==> src/rtl/f3_predecoder_pipe_if.sv <==
// Fetch-packet predecode bus: packet in (valid/ready) and per-slot CFI results out (valid/ready).
interface f3_predecoder_pipe_if #(
  parameter int FETCH_WIDTH = 16,
  parameter int IDX_W       = (FETCH_WIDTH > 1) ? $clog2(FETCH_WIDTH) : 1
);
  logic                     flush;
  logic                     in_valid;
  logic                     in_ready;
  logic [32*FETCH_WIDTH-1:0] in_instr;
  logic [FETCH_WIDTH-1:0]   in_mask;
  logic                     out_valid;
  logic                     out_ready;
  logic [2*FETCH_WIDTH-1:0] out_br_type;
  logic [FETCH_WIDTH-1:0]   out_is_call;
  logic [FETCH_WIDTH-1:0]   out_is_ret;
  logic                     out_has_cfi;
  logic [IDX_W-1:0]         out_first_cfi;

  modport master (
    output flush, in_valid, in_instr, in_mask, out_ready,
    input  in_ready, out_valid, out_br_type, out_is_call, out_is_ret,
           out_has_cfi, out_first_cfi
  );

  modport slave (
    input  flush, in_valid, in_instr, in_mask, out_ready,
    output in_ready, out_valid, out_br_type, out_is_call, out_is_ret,
           out_has_cfi, out_first_cfi
  );
endinterface

==> src/rtl/f3_predecoder_pipe.sv <==
// Pipelined F3 predecoder: per-slot RVI/RVC CFI decode feeding a DEPTH-entry result queue.
module f3_predecoder_pipe #(
  parameter int FETCH_WIDTH = 16,
  parameter int DEPTH       = 2,
  parameter int RVC_EN      = 1
) (
  input  logic                 clock,
  input  logic                 reset,
  f3_predecoder_pipe_if.slave  io
);
  localparam int IDX_W = (FETCH_WIDTH > 1) ? $clog2(FETCH_WIDTH) : 1;
  localparam int PTR_W = (DEPTH > 1) ? $clog2(DEPTH) : 1;
  localparam int CNT_W = $clog2(DEPTH + 1);

  typedef enum logic [1:0] {
    BR_NONE   = 2'd0,
    BR_BRANCH = 2'd1,
    BR_JAL    = 2'd2,
    BR_JALR   = 2'd3
  } br_t;

  typedef struct packed {
    br_t  br;
    logic call;
    logic ret;
  } slot_t;

  typedef struct packed {
    logic [2*FETCH_WIDTH-1:0] br_type;
    logic [FETCH_WIDTH-1:0]   is_call;
    logic [FETCH_WIDTH-1:0]   is_ret;
    logic                     has_cfi;
    logic [IDX_W-1:0]         first_cfi;
  } result_t;

  function automatic logic is_link(input logic [4:0] r);
    return (r == 5'd1) || (r == 5'd5);
  endfunction

  function automatic slot_t decode_slot(input logic [31:0] ins);
    slot_t      s;
    logic       rd_link;
    logic       rs1_link;
    logic [2:0] f3;
    s        = '0;
    rd_link  = is_link(ins[11:7]);
    rs1_link = is_link(ins[19:15]);
    f3       = ins[15:13];
    if (ins[1:0] == 2'b11) begin
      case (ins[6:0])
        7'b1100011: s.br = BR_BRANCH;
        7'b1101111: begin
          s.br   = BR_JAL;
          s.call = rd_link;
        end
        7'b1100111: begin
          s.br   = BR_JALR;
          s.call = rd_link;
          s.ret  = rs1_link && !rd_link;
        end
        default: ;
      endcase
    end else if (RVC_EN != 0) begin
      // For c.jr/c.jalr the source register sits in the rd field (ins[11:7])
      if (ins[1:0] == 2'b01) begin
        if (f3 == 3'b101)
          s.br = BR_JAL;
        else if (f3 == 3'b110 || f3 == 3'b111)
          s.br = BR_BRANCH;
      end else if (ins[1:0] == 2'b10 && f3 == 3'b100 &&
                   ins[6:2] == 5'd0 && ins[11:7] != 5'd0) begin
        s.br = BR_JALR;
        if (ins[12])
          s.call = 1'b1;
        else
          s.ret = rd_link;
      end
    end
    return s;
  endfunction

  result_t dec;

  always_comb begin
    slot_t s;
    dec = '0;
    s   = '0;
    for (int unsigned i = 0; i < FETCH_WIDTH; i++) begin
      s = io.in_mask[i] ? decode_slot(io.in_instr[32*i +: 32]) : '0;
      dec.br_type[2*i +: 2] = s.br;
      dec.is_call[i]        = s.call;
      dec.is_ret[i]         = s.ret;
    end
    dec.has_cfi = |dec.br_type;
    // Scan high-to-low so the lowest CFI slot wins
    for (int unsigned i = 0; i < FETCH_WIDTH; i++) begin
      if (dec.br_type[2*(FETCH_WIDTH-1-i) +: 2] != 2'd0)
        dec.first_cfi = IDX_W'(FETCH_WIDTH - 1 - i);
    end
  end

  result_t           mem [DEPTH];
  logic [PTR_W-1:0]  wr_ptr;
  logic [PTR_W-1:0]  rd_ptr;
  logic [CNT_W-1:0]  count;
  logic              enq;
  logic              deq;

  assign io.in_ready  = (count != CNT_W'(DEPTH));
  assign io.out_valid = (count != '0);
  assign enq = io.in_valid && io.in_ready && !io.flush;
  assign deq = io.out_valid && io.out_ready;

  function automatic logic [PTR_W-1:0] ptr_inc(input logic [PTR_W-1:0] p);
    return (p == PTR_W'(DEPTH - 1)) ? '0 : p + 1'b1;
  endfunction

  always_ff @(posedge clock) begin
    if (reset || io.flush) begin
      count  <= '0;
      wr_ptr <= '0;
      rd_ptr <= '0;
    end else begin
      if (enq) wr_ptr <= ptr_inc(wr_ptr);
      if (deq) rd_ptr <= ptr_inc(rd_ptr);
      case ({enq, deq})
        2'b10:   count <= count + 1'b1;
        2'b01:   count <= count - 1'b1;
        default: ;
      endcase
    end
  end

  always_ff @(posedge clock) begin
    if (enq && !reset)
      mem[wr_ptr] <= dec;
  end

  assign io.out_br_type   = mem[rd_ptr].br_type;
  assign io.out_is_call   = mem[rd_ptr].is_call;
  assign io.out_is_ret    = mem[rd_ptr].is_ret;
  assign io.out_has_cfi   = mem[rd_ptr].has_cfi;
  assign io.out_first_cfi = mem[rd_ptr].first_cfi;
endmodule

==> src/flat_wrapper.sv <==
// flat-port wrapper written by rule: the top's interface ports become plain ports
module f3_predecoder_pipe_flat 
#(
  parameter int FETCH_WIDTH = 16,
  parameter int DEPTH       = 2,
  parameter int RVC_EN      = 1
)
  (clock, reset, io_flush, io_in_valid, io_in_instr, io_in_mask, io_out_ready, io_in_ready, io_out_valid, io_out_br_type, io_out_is_call, io_out_is_ret, io_out_has_cfi, io_out_first_cfi);
  f3_predecoder_pipe_if #(.FETCH_WIDTH(FETCH_WIDTH)) io_i ();
  input  logic clock;
  input  logic reset;
  input wire logic [$bits(io_i.flush)-1:0] io_flush;
  input wire logic [$bits(io_i.in_valid)-1:0] io_in_valid;
  input wire logic [$bits(io_i.in_instr)-1:0] io_in_instr;
  input wire logic [$bits(io_i.in_mask)-1:0] io_in_mask;
  input wire logic [$bits(io_i.out_ready)-1:0] io_out_ready;
  output wire logic [$bits(io_i.in_ready)-1:0] io_in_ready;
  output wire logic [$bits(io_i.out_valid)-1:0] io_out_valid;
  output wire logic [$bits(io_i.out_br_type)-1:0] io_out_br_type;
  output wire logic [$bits(io_i.out_is_call)-1:0] io_out_is_call;
  output wire logic [$bits(io_i.out_is_ret)-1:0] io_out_is_ret;
  output wire logic [$bits(io_i.out_has_cfi)-1:0] io_out_has_cfi;
  output wire logic [$bits(io_i.out_first_cfi)-1:0] io_out_first_cfi;
  assign io_i.flush = io_flush;
  assign io_i.in_valid = io_in_valid;
  assign io_i.in_instr = io_in_instr;
  assign io_i.in_mask = io_in_mask;
  assign io_i.out_ready = io_out_ready;
  assign io_in_ready = io_i.in_ready;
  assign io_out_valid = io_i.out_valid;
  assign io_out_br_type = io_i.out_br_type;
  assign io_out_is_call = io_i.out_is_call;
  assign io_out_is_ret = io_i.out_is_ret;
  assign io_out_has_cfi = io_i.out_has_cfi;
  assign io_out_first_cfi = io_i.out_first_cfi;
  f3_predecoder_pipe #(.FETCH_WIDTH(FETCH_WIDTH), .DEPTH(DEPTH), .RVC_EN(RVC_EN)) u_core (.clock(clock), .reset(reset), .io(io_i));
endmodule
==> config.mk <==
export PLATFORM = ihp-sg13g2
export DESIGN_NAME = f3_predecoder_pipe_flat
export DESIGN_NICKNAME = d
export VERILOG_FILES = /design/src/rtl/f3_predecoder_pipe_if.sv /design/src/rtl/f3_predecoder_pipe.sv /design/src/flat_wrapper.sv
export SDC_FILE = /design/constraint.sdc
export NUM_CORES = 1
export LEC_CHECK = 0
export ABC_AREA = 1
export ABC_CLOCK_PERIOD_IN_PS = 3700
export BUFFER_PORTS_ARGS = -buffer_cell sg13g2_buf_2
export CELL_PAD_IN_SITES_DETAIL_PLACEMENT = 1
export CELL_PAD_IN_SITES_GLOBAL_PLACEMENT = 1
export CORE_UTILIZATION = 35
export DETAILED_ROUTE_END_ITERATION = 12
export PLACE_DENSITY_LB_ADDON = 0.1
export SYNTH_ARGS = -nofsm -noshare
export SYNTH_HDL_FRONTEND = slang
export SYNTH_SLANG_ARGS = --single-unit
==> constraint.sdc <==
create_clock -name clock -period 3.7 [get_ports clock]
set_input_delay 0.37 -clock clock [delete_from_list [all_inputs] [get_ports clock]]
set_output_delay 0.37 -clock clock [all_outputs]
set_load 0.005 [all_outputs]
Word-level counts from Yosys, hierarchy flattened

Memory sizes are Yosys's and may differ from the RTL's. A register that Yosys moved wholly into a read port is not among the register bits.
Cells that the tools add are included.

Flip-flop bits (word level): 4
Memory bits (writable): 138
Bits of input ports: 533
Output and inout bits: 71
Latch bits: 0
Memory bits (read-only): 0
Memories: 1

Memories:

| memory     | depth | bits a word | rd ports | clocked after memory_dff | wr ports | RTL line                  | text |
|---|---|---|---|---|---|---|---|
| u_core.mem | 2     | 69          | 1        | 1                        | 1        | f3_predecoder_pipe.sv:102 | `result_t mem [DEPTH];` |

Eq/ne operators: 227
Div/mod/pow operators: 0
Multiply operators: 0
Multiplexer cells: 215
Add/subtract/negate cells: 4
Magnitude comparators: 0
Reduce and logical (&&, ||, !) cells: 202
Shift-type cells: 0
Bitwise gates (word level): 0

Operator list:

| cell                                                                  | number |
|---|---|
| 7-bit equality test, second input constant                            | 48 |
| 4-bit two-way mux                                                     | 64 |
| 3-bit equality test, second input constant                            | 64 |
| 5-bit by 1-bit equality test with 1-bit output, second input constant | 32 |
| 5-bit by 3-bit equality test with 1-bit output, second input constant | 32 |
| 2-bit two-way mux                                                     | 48 |
| 2-bit case mux with 3 select lines                                    | 16 |
| 1-bit two-way mux                                                     | 86 |
| 5-bit logical NOT                                                     | 16 |
| 5-bit nonzero test                                                    | 16 |
| 1-bit logical AND                                                     | 68 |
| 2-bit equality test, second input constant                            | 33 |
| 1-bit logical OR                                                      | 49 |
| 2-bit nonzero test                                                    | 18 |
| 2-bit by 1-bit equality test with 1-bit output, second input constant | 17 |
| 2-bit OR reduction                                                    | 16 |
| 32-bit OR reduction                                                   | 1 |
| 1-bit logical NOT                                                     | 18 |
| 2-bit case mux with 2 select lines                                    | 1 |
| 1-bit adder, second input constant                                    | 2 |
| 2-bit by 1-bit adder with 2-bit output, second input constant         | 1 |
| 2-bit != test, second input constant                                  | 1 |
| 2-bit by 1-bit subtractor with 2-bit output, second input constant    | 1 |

Logic depth before layout (Yosys ltp)

Gate-level depths: netlist of run 1.

Depth in word-level cells: 25
Depth in mapped cells: 23

Worst setup path before layout of run 1

No wires, ideal clock.

Path kind: input to register
From: in io_in_instr[495]
To: mem u_core.mem[1][0] in the netlist's numbering
Required time: 3583 ps
Slack: 2122 ps
Stages on the path: 22
Arrival time: 1460 ps
Library setup time: 117 ps
Cell sequence: nor2b_2 nor2b_2 nand3_1 nand2_1 nand2_2 nand2_2 nand2_2 nand2_2 nand2_2 nand2_2 nand2_2 nand2_2 nand2_2 nand2_2 nand2_2 nand2_2 nand2_2 nand2_2 nand2_2 nand2_2 nand3_1 nand2_1

Longest elaborated chain between the ends: 25

RTL lines:

| item                               | RTL line                  | text |
|---|---|---|
| start, declared                    | flat_wrapper.sv:14        | `input wire logic [$bits(io_i.in_instr)-1:0] io_in_instr;` |
| 3-bit equality test                | f3_predecoder_pipe.sv:70  | `end else if (ins[1:0] == 2'b10 && f3 == 3'b100 &&` |
| 1-bit logical AND (2 in series)    | f3_predecoder_pipe.sv:70  |  |
| 1-bit logical AND                  | f3_predecoder_pipe.sv:71  | `ins[6:2] == 5'd0 && ins[11:7] != 5'd0) begin` |
| 4-bit two-way mux                  | f3_predecoder_pipe.sv:70  |  |
| 2-bit two-way mux *                | f3_predecoder_pipe.sv:65  | `if (ins[1:0] == 2'b01) begin` |
| 4-bit two-way mux *                | f3_predecoder_pipe.sv:49  | `if (ins[1:0] == 2'b11) begin` |
| 4-bit two-way mux *                | f3_predecoder_pipe.sv:89  | `s = io.in_mask[i] ? decode_slot(io.in_instr[32*i +: 32]) : '0;` |
| 2-bit nonzero test *               | f3_predecoder_pipe.sv:97  | `if (dec.br_type[2*(FETCH_WIDTH-1-i) +: 2] != 2'd0)` |
| 4-bit two-way mux * (16 in series) | f3_predecoder_pipe.sv:97  |  |
| end, declared                      | f3_predecoder_pipe.sv:102 |  |

Mark *: on every way between the ends. The rest lies on a longest branch, timed or not.

==> results of run 1 <==
cell type report:
cell class                      count  area share
Clock buffer                       49      0.0664
Clock inverter                     15     0.00361
Inverter                          101      0.0248
Multi-Input combinational cell    900       0.374
Sequential cell                   143       0.309
Tie cell                          143      0.0458
Timing Repair Buffer              449       0.176
synthesized netlist by cell type, drive strengths merged (19+ instances only):
master  instances  share of area
nor4           45          0.030
a21oi         112          0.064
nand2         217           0.10
mux2           69          0.077
nand4          22          0.015
o21ai         105          0.058
nor3           58          0.034
nand3          37          0.021
nand2b         19          0.011
inv           101          0.034
buf            38          0.017
nor2b          19          0.011
dfrbpq        143           0.43
nor2          155          0.070
per-stage QoR:
stage / power (mW) / worst slack, ns / hold slack, ns / cells / utilization
4_1_cts: 4.92 / 1.46 / 0.0974 / 1800 / 0.496
3_5_place_dp: 3.04 / 1.28 / 0.281 / 1736 / 0.461
3_3_place_gp: 3.02 / 1.29 / 0.278 / 1736 / 0.461
5_1_grt: 5.07 / 1.30 / 0.119 / 1800 / 0.496
2_1_floorplan: 2.72 / 2.12 / 0.268 / 1325 / -
6_report: 4.88 / 1.53 / 0.144 / 1800 / 0.496
final timing paths:
check | from | endpoint | slack [ns] | depth (start not counted)
setup reg to reg | u_core.count[1] | u_core.mem[1][50] | 1.57 | 12
hold / removal | io_flush | u_core.count[1] | 0.14 | 2
hold reg to reg | u_core.mem[1][19] | u_core.mem[1][19] | 0.28 | 2
setup / recovery | flip-flop | io_out_is_call[3] | 1.53 | 5
registers in the layout, indices dropped and copies added (netlist names), named ones only:
name,count
u_core.count,2
u_core.mem,138
u_core.rd_ptr,1
u_core.wr_ptr,1
where the power goes:
part / switching (mW) / internal (mW)
logic: 0.282 / 0.290
registers: 0.0686 / 2.38
clock network: 0.572 / 1.29
logic make-up (layout without fill, tap and decap cells):
kind of cell / Yosys count / count (layout)
flip-flops: 143 / 143
buffers and inverters: 139 / 614
other: 1 / 143
multiplexers: 69 / 69
AO/OA/AOI/OAI: 230 / 230
AND/OR/NAND/NOR: 601 / 601
cell usage in the layout, fill, tap and decap left out, drive strengths merged, types with 45 or more instances in the layout:
cell type  Yosys  routed
o21ai        105     105
inv          101     116
buf           38     498
nor2         155     155
nor3          58      58
dfrbpq       143     143
nand2        217     217
nor4          45      45
mux2          69      69
tiehi          1     143
a21oi        112     112
per-layer routing:
layer | wire, um | global-route usage
Metal5 | 0 | 0
Metal4 | 202 | 0
Metal3 | 22100 | 0.165
Metal2 | 23900 | 0.215
==> results.json, run 1 <==
{
  "drive_gt1_frac": 0.268,
  "leakagePower_nw": 1380,
  "worstSetupEndpointType": "primary output",
  "grt-ovfl-total": 0,
  "cts_setup_buffers": 0,
  "dr.pass1.iters": 4,
  "cts-root-buf": "buf_8",
  "crit_path_top_delay_cell": "dfrbpq_1",
  "dieArea_sq_um": 63000,
  "grt_max_degree": 17,
  "die_w_um": 251,
  "nFillCells": 3363,
  "synth_xor_area_frac": 0,
  "core_area_sq_um": 45600,
  "grt_pass1_wl_mm": 69.8,
  "drt_iter0_drc": 238,
  "cp_num_buf_inv": 4,
  "routabilityCongestion": 0.613,
  "finalCritPeriodShare": 0.585,
  "ff_latch_area_sq_um": 7010,
  "irDropWorstVdd_v": 0.00383,
  "cts.clk_slew.worst_paths_ns": 0.02,
  "grt_pass1_vias": 10800,
  "worstSetupPathType": "reg2out",
  "multi_input_area_sq_um": 8470,
  "vias_per_cell": 5.28,
  "rsz0062_at_grt": "no",
  "cp.required_ns": 3.33,
  "ys_seq_elements": 143,
  "timing.final.max_slew_violations": 0,
  "ys.flop_type": "dfrbpq_1",
  "slew_headroom": 0.784,
  "dpl.hpwl_mm": 39.7,
  "status": "complete, but fails checks",
  "cp_data_arrival_time_ns": 1.80,
  "path_common_cell": "buf_1",
  "place_area_sq_um": 21100,
  "violations": "fanout limit",
  "num_antenna_cells": 0,
  "drtAntennaViolNets": 0,
  "grt_antenna_before_repair": 0,
  "htreeDepth": 5,
  "taps": 0,
  "crit_path_start_kind": "flip-flop",
  "cts_max_path_buffers": 3,
  "finalCriticalPeriod_ns": 2.17,
  "postCtsHoldBufs": 0,
  "wire_per_inst_um": 25.6,
  "max_stage_delay_ns": 0.30,
  "grt_use_total": 0.0940,
  "synth_cell_types": 29,
  "syn_inst": 1183,
  "power_density_nw_per_um2": 216,
  "syn_to_final_growth_pct": 38.7,
  "cts_tree": "done",
  "cts-buffers-inserted": 49,
  "numPortBuffers": 395,
  "synth.avg_cell_area_sq_um": 13.8,
  "insertion_delay_ns": 0.37,
  "cap_violations": 0,
  "post_cts_resized": 0,
  "cp_top_family": "buffers and inverters",
  "cp_cell_sequence": "buf_1, buf_1, buf_1, mux2_1, buf_2",
  "drv_fanout": 1,
  "drt_wl_total_mm": 46.1,
  "ys_seq_area_frac": 0.429,
  "fin_tns_setup_ns": 0,
  "synth_area_sq_um": 16300,
  "hold_viol": 0,
  "synthMuxAreaShare": 0.0767,
  "initial_core_util": 0.358,
  "yosysWarnings": 1,
  "cp_max_fo": 8,
  "route.vias.total": 9508,
  "yosys.area_share.simple": 0.311,
  "cts.sinks": 143,
  "max_freq_mhz": 462,
  "drcViolationCount": 0,
  "fin_nets": 2320,
  "fp-row-count": 56,
  "die-height_um": 251,
  "fin_worst_skew_ns": 0.00454,
  "synth_comb_area_leader": "simple AND/OR/NAND/NOR gates",
  "hp-class": "in2reg",
  "io_pins": 604,
  "max_slew.worst_pin.slew_ns": 0.543,
  "design_area_sq_um": 22600,
  "synth_compound_area_frac": 0.131,
  "finalSetupViolCount": 0
}
Note: power is estimated with default switching activity, not from simulation.
==> run 2: changes to the inputs <==
--- a/config.mk
+++ b/config.mk
@@ -6,11 +6,11 @@
 export NUM_CORES = 1
 export LEC_CHECK = 0
 export ABC_AREA = 1
-export ABC_CLOCK_PERIOD_IN_PS = 3700
+export ABC_CLOCK_PERIOD_IN_PS = 2000
 export BUFFER_PORTS_ARGS = -buffer_cell sg13g2_buf_2
 export CELL_PAD_IN_SITES_DETAIL_PLACEMENT = 1
 export CELL_PAD_IN_SITES_GLOBAL_PLACEMENT = 1
-export CORE_UTILIZATION = 35
+export CORE_UTILIZATION = 33
 export DETAILED_ROUTE_END_ITERATION = 12
 export PLACE_DENSITY_LB_ADDON = 0.1
 export SYNTH_ARGS = -nofsm -noshare
==> constraint.sdc (replaced) <==
create_clock -name clock -period 2 [get_ports clock]
set_input_delay 0.2 -clock clock [delete_from_list [all_inputs] [get_ports clock]]
set_output_delay 0.2 -clock clock [all_outputs]
set_load 0.005 [all_outputs]
==> run 2 against run 1 <==
Against the previous run: the run still ends with fanout limit unresolved; count of clock-buffer cells in the layout unchanged; combinational power is 87% higher; register-to-register slack lost 1.1 ns; clock power increased by 84%; flip-flop and latch count stayed put; die area grew 5.2%.
==> results.json, run 2 (synthesized netlist as in run 1, its figures left out) <==
{
  "cp_data_arrival_time_ns": 1.46,
  "drt_iter0_drc": 274,
  "grt_max_degree": 17,
  "cp_top_family": "buffers and inverters",
  "syn_to_final_growth_pct": 39.7,
  "timing.final.max_slew_violations": 0,
  "cp_cell_sequence": "buf_8, buf_1, mux2_1, buf_2",
  "io_pins": 604,
  "grt_antenna_before_repair": 0,
  "largest_reg_flops": 138,
  "num_antenna_cells": 0,
  "fp-row-count": 58,
  "cts.clk_slew.worst_paths_ns": 0.02,
  "fin_nets": 2333,
  "route.vias.total": 9524,
  "drt_wl_total_mm": 47.2,
  "die_w_um": 257,
  "fin_tns_setup_ns": 0,
  "core_area_sq_um": 48600,
  "post_cts_resized": 0,
  "finalCritPeriodShare": 0.828,
  "worstSetupEndpointType": "primary output",
  "cp.required_ns": 1.80,
  "irDropWorstVdd_v": 0.00649,
  "cts_tree": "done",
  "leakagePower_nw": 1560,
  "rsz0062_at_grt": "no",
  "dr.pass1.iters": 4,
  "violations": "fanout limit",
  "drv_fanout": 1,
  "cp_num_buf_inv": 3,
  "dpl.hpwl_mm": 40.7,
  "hp-class": "in2reg",
  "dp_slack_ns": 0.205,
  "cp_max_fo": 8,
  "max_freq_mhz": 604,
  "worstSetupPathType": "reg2out",
  "dieArea_sq_um": 66300,
  "status": "complete, but fails checks",
  "initial_core_util": 0.336,
  "wire_per_inst_um": 26.0,
  "grt_use_total": 0.0918,
  "routabilityCongestion": 0.601,
  "htreeDepth": 5,
  "layout_commonest_cell": "buf_2",
  "cts_max_path_buffers": 3,
  "grt_pass1_vias": 10600,
  "slew_headroom": 0.892,
  "drtAntennaViolNets": 0,
  "finalCriticalPeriod_ns": 1.66,
  "largest-register": "u_core.mem",
  "reg_top3": "u_core.mem x138, u_core.count x2",
  "fin_worst_skew_ns": 0.00385,
  "crit_path_start_kind": "flip-flop",
  "die-height_um": 257,
  "hold_viol": 0,
  "finalSetupViolCount": 0,
  "power_density_nw_per_um2": 397,
  "cts-root-buf": "buf_8",
  "design_area_sq_um": 22800,
  "taps": 0,
  "cts.sinks": 143,
  "layout_common_cells": "buf_2, nand2_1, nor2_1",
  "drive_gt1_frac": 0.272,
  "max_stage_delay_ns": 0.34,
  "vias_per_cell": 5.25,
  "cts-buffers-inserted": 49,
  "numPortBuffers": 395,
  "grt-ovfl-total": 0,
  "crit_path_top_delay_cell": "dfrbpq_1",
  "max_slew.worst_pin.slew_ns": 0.271,
  "insertion_delay_ns": 0.37,
  "place_area_sq_um": 21200,
  "drcViolationCount": 0,
  "grt_pass1_wl_mm": 71.1,
  "worst_slack_ns": 0.345,
  "cap_violations": 0,
  "whs_ns": 0.0501
}
[run 2: where the power goes]
part	internal [mW]	switching, mW	total [mW]
combinational	0.542	0.529	1.07
clock	2.39	1.06	3.45
sequential	4.40	0.129	4.53
total	7.33	1.72	9.05
[run 2: final cells by class]
cell class | count | area [sq um]
Sequential cell | 143 | 7010
Fill cell | 3608 | 25800
Multi-Input combinational cell | 900 | 8470
Clock buffer | 49 | 1500
Inverter | 101 | 561
Tie cell | 143 | 1040
Timing Repair Buffer | 462 | 4140
Clock inverter | 15 | 81.6
[run 2: final timing paths]
path / cells after the start / slack, ns / to / startpoint
worst max-delay path: 4 / 0.34 / io_out_br_type[4] / flip-flop
worst min register to register: 2 / 0.29 / u_core.mem[1][21] / u_core.mem[1][21]
worst max register to register: 11 / 0.52 / u_core.mem[0][61] / u_core.count[1]
worst min-delay path: 3 / 0.05 / u_core.mem[1][35] / io_in_mask[14]
[run 2: routing by layer]
layer	GRT usage	vias up	wire, um
Metal1	-	5234	-
Metal2	0.212	4243	24400
Metal3	0.159	47	22400
Metal4	0	0	404
Metal5	0	-	0
[run 2: stage by stage]
stage          instances  power (mW)  utilization
2_1_floorplan       1325        5.03            -
3_3_place_gp        1747        5.60        0.436
3_5_place_dp        1747        5.64        0.436
4_1_cts             1813        9.12        0.469
5_1_grt             1813        9.42        0.469
6_report            1813        9.05        0.469
[run 2: worst reg2reg max path, delay by kind of cell, from the launching register on]
kind	cells	stage delay [ns]
DFF	1	0.17
AOI/OAI and AO/OA	1	0.08
buffers and inverters	6	0.77
and+or+nand+nor	4	0.34
[run 2: timing repair]
action	CTS	global route
hold buffers	2	0
endpoints found under the hold margin	1	0
setup buffers	0	0
==> run 3: changes to the inputs <==
--- a/config.mk
+++ b/config.mk
@@ -6,11 +6,11 @@
 export NUM_CORES = 1
 export LEC_CHECK = 0
 export ABC_AREA = 1
-export ABC_CLOCK_PERIOD_IN_PS = 2000
+export ABC_CLOCK_PERIOD_IN_PS = 1500
 export BUFFER_PORTS_ARGS = -buffer_cell sg13g2_buf_2
 export CELL_PAD_IN_SITES_DETAIL_PLACEMENT = 1
 export CELL_PAD_IN_SITES_GLOBAL_PLACEMENT = 1
-export CORE_UTILIZATION = 33
+export CORE_UTILIZATION = 30
 export DETAILED_ROUTE_END_ITERATION = 12
 export PLACE_DENSITY_LB_ADDON = 0.1
 export SYNTH_ARGS = -nofsm -noshare
==> constraint.sdc (replaced) <==
create_clock -name clock -period 1.5 [get_ports clock]
set_input_delay 0.15 -clock clock [delete_from_list [all_inputs] [get_ports clock]]
set_output_delay 0.15 -clock clock [all_outputs]
set_load 0.005 [all_outputs]
==> run 3 against run 2 <==
Against the previous run: the run still ends with fanout limit unresolved; total power up 34%; first-iteration DRC count increased by 30%; clock skew grew 0.0015 ns; global-route usage fell by 0.38 points; setup slack lost 0.23 ns; cell area rose by 6.2%; die area increased by 8.6%; critical path type is now in2reg; largest power group unchanged.
==> results.json, run 3 (synthesized netlist as in run 1, its figures left out) <==
{
  "metal3_usage": 0.151,
  "cts-buffers-inserted": 49,
  "routed-wl-metal3_mm": 23.0,
  "multi_input_area_sq_um": 8480,
  "min_path_cells": 3,
  "fp-row-count": 61,
  "cts_max_path_buffers": 3,
  "max_slew.worst_pin.slew_ns": 0.265,
  "grt_antenna_before_repair": 0,
  "ff_latch_area_sq_um": 7010,
  "cts_tree": "done",
  "layout_commonest_cell": "buf_2",
  "fin_worst_skew_ns": 0.00539,
  "globalRoutemetal4Util": 0,
  "worstSetupPathType": "in2reg",
  "rr_startpoint": "u_core.count[1]",
  "finalCritPeriodShare": 0.926,
  "insertion_delay_ns": 0.37,
  "place_inst": 1893,
  "max_freq_mhz": 720,
  "die_w_um": 268,
  "power_density_nw_per_um2": 502,
  "htreeDepth": 5,
  "numPortBuffers": 395,
  "irDropWorstVdd_v": 0.0306,
  "finalSetupViolCount": 0,
  "status": "complete, but fails checks",
  "cts-root-buf": "buf_8",
  "place_area_sq_um": 22300,
  "cp_cell_sequence": "dlygate4sd3_1, buf_2, inv_1, nand2_1, nor2_2, inv_2, nor3_1, buf_1, buf_1, buf_1, nor2_1, a21oi_1",
  "max_stage_delay_ns": 0.36,
  "crit_path_start_kind": "primary input",
  "grt.busiest_layer": "Metal2",
  "hp-class": "in2reg",
  "io_pins": 604,
  "cts.sinks": 143,
  "worst_r2r_path_depth": 10,
  "cp_data_arrival_time_ns": 1.64,
  "grt_use_metal2": 0.206,
  "grt-ovfl-total": 0,
  "finalCriticalPeriod_ns": 1.39,
  "route.vias.total": 10000,
  "worstSetupEndpointType": "flip-flop",
  "vias_per_cell": 5.09,
  "crit_start": "io_flush",
  "design_area_sq_um": 24200,
  "cp_top_family": "buffers and inverters",
  "taps": 0,
  "largest_reg_flops": 138,
  "hold_viol": 0,
  "grt_pass1_vias": 11300,
  "wire_per_inst_um": 24.6,
  "core_area_sq_um": 53700,
  "initial_core_util": 0.304,
  "cp_max_fo": 8,
  "dieArea_sq_um": 72000,
  "timing.final.max_slew_violations": 0,
  "nFillCells": 4030,
  "wl_metal2_mm": 25.3,
  "metal4WireLength_um": 275,
  "drt_iter0_drc": 355,
  "cts.clk_slew.worst_paths_ns": 0.03,
  "layout_common_cells": "buf_2, nand2_1, buf_1",
  "violations": "fanout limit",
  "crit_path_top_delay_cell": "dlygate4sd3_1",
  "grt_max_degree": 17,
  "drcViolationCount": 0,
  "dr.pass1.iters": 4,
  "drt_wl_total_mm": 48.6,
  "grt_use_total": 0.0880,
  "slew_headroom": 0.894,
  "largest-register": "u_core.mem",
  "syn_to_final_growth_pct": 48.4,
  "drive_gt1_frac": 0.264,
  "rsz0062_at_grt": "no",
  "dpl.hpwl_mm": 41.9,
  "reg_top3": "u_core.mem x138, u_core.count x2",
  "cp_num_buf_inv": 7,
  "die-height_um": 268,
  "cts_setup_buffers": 0,
  "routabilityCongestion": 0.597,
  "drtAntennaViolNets": 0,
  "fin_nets": 2494,
  "num_antenna_cells": 0,
  "leakagePower_nw": 1780,
  "cap_violations": 0,
  "grt_pass1_wl_mm": 75.0,
  "total_power_mw": 12.2,
  "final_util": 0.451,
  "drv_fanout": 1,
  "path_common_cell": "buf_1",
  "worstSetupPathDepth": 12,
  "final_cells": 1974,
  "cp.required_ns": 1.75,
  "min_from": "io_in_mask[10]"
}
-- run 3: where the power goes --
group | total (mW) | switching (mW) | internal [mW]
combinational | 1.50 | 0.718 | 0.786
clock | 4.62 | 1.43 | 3.19
sequential | 6.04 | 0.173 | 5.87
-- run 3: layout make-up --
cell class,instances,area share
repair buffers,623,0.229
clock buffers,49,0.0621
flip-flops and latches,143,0.289
inverters,101,0.0232
tie cells,143,0.0428
clock inverters,15,0.00337
multi-input cells,900,0.350
-- run 3: worst min-delay path, stage by stage --
cell and delay [ns]:
buf_2 0.08, nand2_1 0.06, a21oi_1 0.06
-- run 3: routing by layer --
| metal | share of wire | vias to the layer above |
|---|---|---|
| Metal3 | 0.47 | 41 |
| Metal5 | 0 | - |
| Metal1 | - | 5556 |
| Metal4 | 0.0057 | 0 |
| Metal2 | 0.52 | 4452 |
-- run 3: final timing paths --
| check | end | slack (ns) |
|---|---|---|
| max | u_core.mem[0][63] | 0.11 |
| min | u_core.mem[0][57] | 0.02 |
| max reg2reg | u_core.mem[0][63] | 0.17 |
| min reg2reg | u_core.mem[0][24] | 0.29 |
-- run 3: repair_timing --
action,CTS,global route
setup endpoints to repair,7,57
resized for setup,2,4
pin swaps,0,1
hold endpoints to repair,56,0
hold buffers,17,0
-- run 3: stage by stage --
step	setup TNS, ns	setup WS, ns	hold slack (ns)
floorplan	0	0.142	0.210
global placement	-0.700	-0.142	0.278
detailed placement	-1.15	-0.156	0.283
CTS	0	0.000343	0.00170
global route	0	0.00353	0.00238
finish	0	0.110	0.0206
